**src/rtl/ercm_mul_arbiter.sv**
```systemverilog
// Two-requester round-robin front end for a shared approximate 8x8 multiplier.
// Operands and a per-requester mask are held for WAIT_CYC cycles, then the product is returned.
module ercm_mul_arbiter #(
  parameter int IN_W     = 8,
  parameter int MASK_W   = 7,
  parameter int WAIT_CYC = 4
) (
  input  logic                clk,
  input  logic                rst,
  input  logic                req0_valid,
  input  logic [IN_W-1:0]     req0_a,
  input  logic [IN_W-1:0]     req0_b,
  output logic                req0_ready,
  input  logic                req1_valid,
  input  logic [IN_W-1:0]     req1_a,
  input  logic [IN_W-1:0]     req1_b,
  output logic                req1_ready,
  output logic                rsp0_valid,
  output logic                rsp1_valid,
  output logic [2*IN_W-1:0]   rsp_p,
  input  logic                cfg_we,
  input  logic                cfg_sel,
  input  logic [MASK_W-1:0]   cfg_mask,
  output logic [IN_W-1:0]     mul_a,
  output logic [IN_W-1:0]     mul_b,
  output logic [MASK_W-1:0]   mul_mask,
  input  logic [2*IN_W-1:0]   mul_p,
  output logic                busy
);

  localparam int CNT_W = 4;
  localparam logic [CNT_W-1:0] CNT_LOAD = CNT_W'(WAIT_CYC - 1);

  typedef enum logic {
    IDLE = 1'b0,
    WAIT = 1'b1
  } state_t;

  state_t              state_q, state_d;
  logic [MASK_W-1:0]   mask0_q, mask0_d;
  logic [MASK_W-1:0]   mask1_q, mask1_d;
  logic [IN_W-1:0]     mul_a_q, mul_a_d;
  logic [IN_W-1:0]     mul_b_q, mul_b_d;
  logic [MASK_W-1:0]   mul_mask_q, mul_mask_d;
  logic [2*IN_W-1:0]   rsp_p_q, rsp_p_d;
  logic                rsp0_valid_q, rsp0_valid_d;
  logic                rsp1_valid_q, rsp1_valid_d;
  logic [CNT_W-1:0]    cnt_q, cnt_d;
  logic                last_grant_q, last_grant_d;
  logic                id_q, id_d;

  logic                grant_valid;
  logic                grant_id;
  logic                can_accept;

  // On a tie the requester that did not win last time is served.
  always_comb begin
    grant_id = 1'b0;
    if (req0_valid && req1_valid) begin
      grant_id = ~last_grant_q;
    end else if (req1_valid) begin
      grant_id = 1'b1;
    end
  end

  assign grant_valid = req0_valid | req1_valid;
  assign can_accept  = !rst && (state_q == IDLE);
  assign req0_ready  = can_accept && grant_valid && !grant_id;
  assign req1_ready  = can_accept && grant_valid && grant_id;

  // Mask writes land at the edge; an accept in the same cycle still sees the old value.
  always_comb begin
    mask0_d = mask0_q;
    mask1_d = mask1_q;
    if (cfg_we && !cfg_sel) mask0_d = cfg_mask;
    if (cfg_we && cfg_sel)  mask1_d = cfg_mask;
  end

  always_comb begin
    state_d      = state_q;
    mul_a_d      = mul_a_q;
    mul_b_d      = mul_b_q;
    mul_mask_d   = mul_mask_q;
    rsp_p_d      = rsp_p_q;
    rsp0_valid_d = 1'b0;
    rsp1_valid_d = 1'b0;
    cnt_d        = cnt_q;
    last_grant_d = last_grant_q;
    id_d         = id_q;
    case (state_q)
      IDLE: begin
        if (grant_valid) begin
          mul_a_d      = grant_id ? req1_a : req0_a;
          mul_b_d      = grant_id ? req1_b : req0_b;
          mul_mask_d   = grant_id ? mask1_q : mask0_q;
          cnt_d        = CNT_LOAD;
          last_grant_d = grant_id;
          id_d         = grant_id;
          state_d      = WAIT;
        end
      end
      WAIT: begin
        if (cnt_q == '0) begin
          rsp_p_d      = mul_p;
          rsp0_valid_d = !id_q;
          rsp1_valid_d = id_q;
          state_d      = IDLE;
        end else begin
          cnt_d = cnt_q - CNT_W'(1);
        end
      end
      default: state_d = IDLE;
    endcase
  end

  always_ff @(posedge clk) begin
    if (rst) begin
      state_q      <= IDLE;
      mask0_q      <= '0;
      mask1_q      <= '0;
      mul_a_q      <= '0;
      mul_b_q      <= '0;
      mul_mask_q   <= '0;
      rsp_p_q      <= '0;
      rsp0_valid_q <= 1'b0;
      rsp1_valid_q <= 1'b0;
      cnt_q        <= '0;
      last_grant_q <= 1'b1;
      id_q         <= 1'b0;
    end else begin
      state_q      <= state_d;
      mask0_q      <= mask0_d;
      mask1_q      <= mask1_d;
      mul_a_q      <= mul_a_d;
      mul_b_q      <= mul_b_d;
      mul_mask_q   <= mul_mask_d;
      rsp_p_q      <= rsp_p_d;
      rsp0_valid_q <= rsp0_valid_d;
      rsp1_valid_q <= rsp1_valid_d;
      cnt_q        <= cnt_d;
      last_grant_q <= last_grant_d;
      id_q         <= id_d;
    end
  end

  assign mul_a      = mul_a_q;
  assign mul_b      = mul_b_q;
  assign mul_mask   = mul_mask_q;
  assign rsp_p      = rsp_p_q;
  assign rsp0_valid = rsp0_valid_q;
  assign rsp1_valid = rsp1_valid_q;
  assign busy       = (state_q == WAIT);

endmodule

```
**config.mk**
```make
export PLATFORM = ihp-sg13g2
export DESIGN_NAME = ercm_mul_arbiter
export DESIGN_NICKNAME = d
export VERILOG_FILES = /design/src/rtl/ercm_mul_arbiter.sv
export SDC_FILE = /design/constraint.sdc
export NUM_CORES = 1
export LEC_CHECK = 0
export ABC_AREA = 1
export BUFFER_PORTS_ARGS = -buffer_cell sg13g2_buf_4
export CELL_PAD_IN_SITES_DETAIL_PLACEMENT = 1
export CELL_PAD_IN_SITES_GLOBAL_PLACEMENT = 2
export CORE_UTILIZATION = 32
export DETAILED_ROUTE_END_ITERATION = 10
export HOLD_SLACK_MARGIN = 0.05
export PLACE_DENSITY_LB_ADDON = 0.1
export RECOVER_POWER = 25
export SKIP_CTS_REPAIR_TIMING = 1
export SLEW_MARGIN = 20
export SYNTH_ARGS = -nofsm -noshare
export SYNTH_HDL_FRONTEND = slang
export SYNTH_SLANG_ARGS = --single-unit
```
**constraint.sdc**
```tcl
create_clock -name clk -period 1.5 [get_ports clk]
set_clock_uncertainty 0.15 [all_clocks]
set_input_delay 0.075 -clock clk [delete_from_list [all_inputs] [get_ports clk]]
set_output_delay 0.075 -clock clk [all_outputs]
set_load 0.01 [all_outputs]
```
==> flow_summary.json, run 1 <==
{
  "status": "finished, violations left",
  "violations": "fanout limit",
  "multi_input_area_sq_mm": 0.00199,
  "yosys.area.top_type": "dfrbpq_1",
  "grt_first_pass_wirelength_microns": 19200,
  "end_kind": "flip-flop",
  "grt_pass1_vias": 2908,
  "io_buffers": 104,
  "period_needed_ns": 1.38,
  "dr.pass1.iters": 4,
  "synth_cells": 331,
  "yosysWarnings": 1,
  "hp-class": "reg2reg",
  "holdPathEnd": "mask1_q[0]",
  "clock_path_buffers": 2,
  "nNetsFinal": 654,
  "cts-root-buf": "buf_4",
  "cp_max_fo": 7,
  "hold_start": "mask1_q[0]",
  "gp_congestion": 0.495,
  "row_count": 33,
  "layout_commonest_cell": "buf_4",
  "synth_seq_area_share_pct": 57.1,
  "final_antenna_net_count": 0,
  "clk_pin_slew_ns": 0.03,
  "netlist_area_sq_mm": 0.00532,
  "yosysTopAreaCellShare_pct": 57.1,
  "die_w_microns": 164,
  "post-route-period-util_pct": 92.2,
  "rsz0062_at_grt": "false",
  "fmax_mhz": 723,
  "initial_core_util_pct": 33.2,
  "seqCellArea_sq_mm": 0.00304,
  "drc": 0,
  "area_growth_pct": 63.8,
  "final_hold_viol_count": 0,
  "grt_max_degree": 17,
  "cp.arrival_ns": 1.45,
  "crit_chain": "dlygate4sd3_1, buf_4, inv_2, buf_1, buf_1, o21ai_1, a21oi_1, dlygate4sd3_1",
  "via_count": 2825,
  "die_area_sq_mm": 0.0269,
  "ir_drop_v": 0.00777,
  "vias_per_cell": 4.76,
  "setup_violations": 0,
  "cpMaxStageDelayCell": "dlygate4sd3_1",
  "cts_tree": "done",
  "track_usage_pct": 6.49,
  "cpPeakStageDelay_ns": 0.37,
  "ys.flop_type": "dfrbpq_1",
  "hold_ws_ns": 0.135,
  "tightest_slew_ns": 0.284,
  "grt-ovfl-total": 0,
  "drive_gt1_share_pct": 20.1,
  "synth_seq_cells": 62,
  "crit_required_ns": 1.57,
  "fanout_violations": 1,
  "crit_type": "in2reg",
  "r2r-start": "busy",
  "rr_worst_depth": 6,
  "synthTopCellsByArea": "dfrbpq_1, nand2_1, nor2_1",
  "fp.dieH_microns": 164,
  "place.detailed.hpwl_microns": 10100,
  "ios": 105,
  "placed_area_sq_mm": 0.00731,
  "leakage_uw": 0.477,
  "tapcell.inserted": 0,
  "worstSkewPairLatency_ns": 0.33,
  "synth.distinct_cells": 22,
  "critPathLaunchType": "primary input",
  "power_density_mw_per_mm2": 503,
  "drt-wirelength-per-cell_microns": 23.0,
  "slew_viol_final": 0,
  "most-common-layout-cells": "buf_4, dlygate4sd3_1, dfrbpq_1, tiehi, nand2_1",
  "r2r_slack_ns": 0.19,
  "synth.avg_cell_area_sq_um": 16.1,
  "clock_sinks": 62,
  "max_cap_violations": 0,
  "drt_iter0_markers": 83,
  "final_area_sq_mm": 0.00872,
  "cts-buffers-inserted": 17,
  "antenna_found_initial": 0,
  "drt-total-wl_microns": 13700,
  "core_sq_mm": 0.0160,
  "nFillCells": 1060,
  "min_path_cells": 2,
  "max_slew_margin_pct": 88.7,
  "antenna_cells": 0,
  "htreeDepth": 4,
  "rr_endpoint": "mul_mask[6]"
}
layer usage:
metal   vias to the layer above  GRT usage, %  wire (microns)
Metal1                     1582             -               -
Metal2                     1230          15.5            7860
Metal3                       13          10.8            5690
Metal4                        0         0.102             102
Metal5                        -             0               0
cell type report:
type,instances,share of cell area [%]
multi-input cells,230,22.9
inverters,24,1.62
flip-flops and latches,62,34.8
repair buffers,196,30.9
clock buffers,17,4.50
tie cells,62,5.16
clock inverters,2,0.125
cells by family after synthesis:
group,share of synthesized area (%)
other,0.136
AND/OR/NAND/NOR,27.4
AO/OA/AOI/OAI,9.82
flip-flops,57.1
XOR/XNOR,0.273
buffers and inverters,5.29
worst max path at each step:
stage,startpoint,end,slack [ns],cells past startpoint
global route,busy,req0_ready,0.005,4
CTS,busy,req1_ready,-0.04,4
finish,rst,mask0_q[6],0.12,8
global placement,busy,mul_a[7],0.21,6
floorplan,busy,rsp_p[0],0.44,6
detailed placement,busy,mul_mask[6],0.19,6
worst max-delay path: cells and delay by family:
kind	cells	cell delay (ns)
buffers and inverters	6	1.22
AO/OA/AOI/OAI	2	0.15
flip-flops by register name, indices dropped and copies added, names as in the netlist:
| signal | flops |
|---|---|
| rsp_p | 16 |
| mul_a | 8 |
| mul_b | 8 |
| mask0_q | 7 |
| mask1_q | 7 |
| mul_mask | 7 |
| cnt_q | 4 |
| busy | 1 |
| id_q | 1 |
| last_grant_q | 1 |
| rsp0_valid | 1 |
| rsp1_valid | 1 |
report_power, final:
group          switching [uW]  internal [uW]
logic                     299            344
clock network             464            806
registers                54.0           2420
stage by stage:
| stage | utilization [%] | TNS, ns | power [uW] | setup WS, ns | cells |
|---|---|---|---|---|---|
| floorplan | - | 0 | 2750 | 0.438 | 392 |
| global placement | 45.5 | 0 | 3050 | 0.212 | 506 |
| detailed placement | 45.5 | 0 | 3060 | 0.185 | 506 |
| CTS | 48.0 | -0.0418 | 4360 | -0.0418 | 525 |
| global route | 54.3 | 0 | 4580 | 0.00460 | 593 |
| finish | 54.3 | 0 | 4390 | 0.117 | 593 |
Yosys cell counts, types with 3 or more instances:
cell type / number
nor2_1: 50
nor2_2: 5
nand3_1: 23
buf_1: 4
nand2_1: 58
inv_2: 3
buf_2: 8
dfrbpq_1: 62
inv_1: 20
nand2_2: 4
o21ai_1: 26
a21oi_1: 30
nor3_2: 10
nor3_1: 8
nor2b_1: 13
Power figures use the tool's default switching activity.
==> run 2, diff against run 1 <==
--- a/config.mk
+++ b/config.mk
@@ -9,6 +9,7 @@
 export BUFFER_PORTS_ARGS = -buffer_cell sg13g2_buf_4
 export CELL_PAD_IN_SITES_DETAIL_PLACEMENT = 1
 export CELL_PAD_IN_SITES_GLOBAL_PLACEMENT = 2
+export CORE_ASPECT_RATIO = 0.7
 export CORE_UTILIZATION = 32
 export DETAILED_ROUTE_END_ITERATION = 10
 export HOLD_SLACK_MARGIN = 0.05
==> flow_summary.json, run 2 (synthesis gave the netlist of run 1 again) <==
{
  "cp_max_fo": 8,
  "post-route-period-util_pct": 93.4,
  "routed-wl-metal3_microns": 5550,
  "max_slew_margin_pct": 88.6,
  "clock_path_buffers": 2,
  "drt_iter0_markers": 125,
  "antenna_cells": 0,
  "worstSkewPairLatency_ns": 0.29,
  "final_antenna_net_count": 0,
  "final_area_sq_mm": 0.00914,
  "area_growth_pct": 71.8,
  "ios": 105,
  "rr_worst_depth": 7,
  "dr.pass1.iters": 3,
  "layout_commonest_cell": "buf_4",
  "path_depth": 8,
  "hp-class": "in2reg",
  "tapcell.inserted": 0,
  "crit_path_end": "mask0_q[6]",
  "most-common-layout-cells": "buf_4, dlygate4sd3_1, dfrbpq_1, tiehi, nand2_1",
  "cts_tree": "done",
  "drt-total-wl_microns": 13900,
  "end_kind": "flip-flop",
  "crit_required_ns": 1.52,
  "grt_max_degree": 17,
  "antenna_found_initial": 0,
  "cts-buffers-inserted": 17,
  "placed_area_sq_mm": 0.00731,
  "die_area_sq_mm": 0.0270,
  "htreeDepth": 4,
  "io_buffers": 104,
  "critPathLaunchType": "primary input",
  "setup_violations": 0,
  "power_density_mw_per_mm2": 584,
  "drive_gt1_share_pct": 20.1,
  "cpMaxStageDelayCell": "dlygate4sd3_1",
  "initial_core_util_pct": 32.7,
  "path_delay_family": "buffers and inverters",
  "grt-ovfl-total": 0,
  "clock_sinks": 62,
  "via_count": 2859,
  "slew_viol_final": 0,
  "violations": "fanout limit",
  "rsz0062_at_grt": "false",
  "drt-wirelength-per-cell_microns": 23.2,
  "place.detailed.hpwl_microns": 10300,
  "cpPeakStageDelay_ns": 0.38,
  "cts-root-buf": "buf_8",
  "period_needed_ns": 1.40,
  "core_sq_mm": 0.0163,
  "fanout_violations": 1,
  "tightest_slew_ns": 0.285,
  "vias_per_cell": 4.78,
  "rr_endpoint": "mul_b[2]",
  "grt_pass1_vias": 2934,
  "startpoint": "rst",
  "row_count": 28,
  "largest_register_ffs": 16,
  "cp.arrival_ns": 1.43,
  "max_cap_violations": 0,
  "ir_drop_v": 0.0127,
  "crit_type": "in2reg",
  "drc": 0,
  "die_w_microns": 189,
  "r2r_slack_ns": 0.15,
  "crit_chain": "dlygate4sd3_1, buf_4, inv_2, buf_1, buf_1, o21ai_1, a21oi_1, dlygate4sd3_1",
  "fp.dieH_microns": 143,
  "critical_path.n_buffers_inverters": 6,
  "grt_first_pass_wirelength_microns": 19700,
  "final_hold_viol_count": 0,
  "wl_metal2_microns": 8290,
  "gp_congestion": 0.494,
  "status": "finished, violations left",
  "nNetsFinal": 659,
  "track_usage_pct": 6.60,
  "clk_pin_slew_ns": 0.03,
  "leakage_uw": 0.471,
  "fmax_mhz": 714,
  "r2r-start": "last_grant_q",
  "wl_metal4_microns": 22,
  "hold_ws_ns": 0.0316
}
==> run 2: cell type report <==
cell class / count / area (sq um)
Clock buffer: 17 / 749
Clock inverter: 2 / 10.9
Sequential cell: 62 / 3040
Fill cell: 1058 / 7120
Inverter: 24 / 142
Timing Repair Buffer: 201 / 2760
Tie cell: 62 / 450
Multi-Input combinational cell: 230 / 1990
==> run 2: how the worst min path moves through the flow <==
stage	startpoint	endpoint	slack, ns	cells after the start
final	cfg_sel	mask1_q[3]	0.03	4
after global routing	cfg_sel	mask1_q[4]	0.06	4
after CTS	cfg_mask[4]	mask0_q[4]	-0.21	3
after detailed placement	cfg_mask[6]	mask0_q[6]	0.1	3
after global placement	cfg_mask[4]	mask0_q[4]	0.09	3
after floorplan	cfg_mask[4]	mask0_q[4]	0.02	2
==> run 2: per-layer routing <==
metal | track usage [%] | vias to the layer above | part of all wire [%]
Metal3 | 10.2 | 10 | 40
Metal5 | 0 | - | 0
Metal1 | - | 1595 | -
Metal4 | 0 | 0 | 0.16
Metal2 | 17.1 | 1254 | 60
==> run 2: worst register-to-register path, delay by kind of cell (launching register included) <==
family / cells / stage delay [ns]
buffers and inverters: 1 / 0.39
AND/OR/NAND/NOR: 6 / 0.49
flip-flops: 1 / 0.21
==> run 2: metrics by stage <==
step / instances / worst slack (ns) / setup TNS [ns] / power [uW] / utilization (%)
2_1_floorplan: 392 / 0.438 / 0 / 2750 / -
3_3_place_gp: 506 / 0.269 / 0 / 3050 / 44.9
3_5_place_dp: 506 / 0.216 / 0 / 3060 / 44.9
4_1_cts: 525 / -0.0881 / -0.0881 / 5280 / 49.6
5_1_grt: 598 / 0.00508 / 0 / 5530 / 56.2
6_report: 598 / 0.0988 / 0 / 5330 / 56.2
==> run 2: power by group <==
group / internal, uW / total [uW] / switching [uW]
sequential: 2420 / 2480 / 54.7
clock: 1600 / 2200 / 606
combinational: 351 / 654 / 302
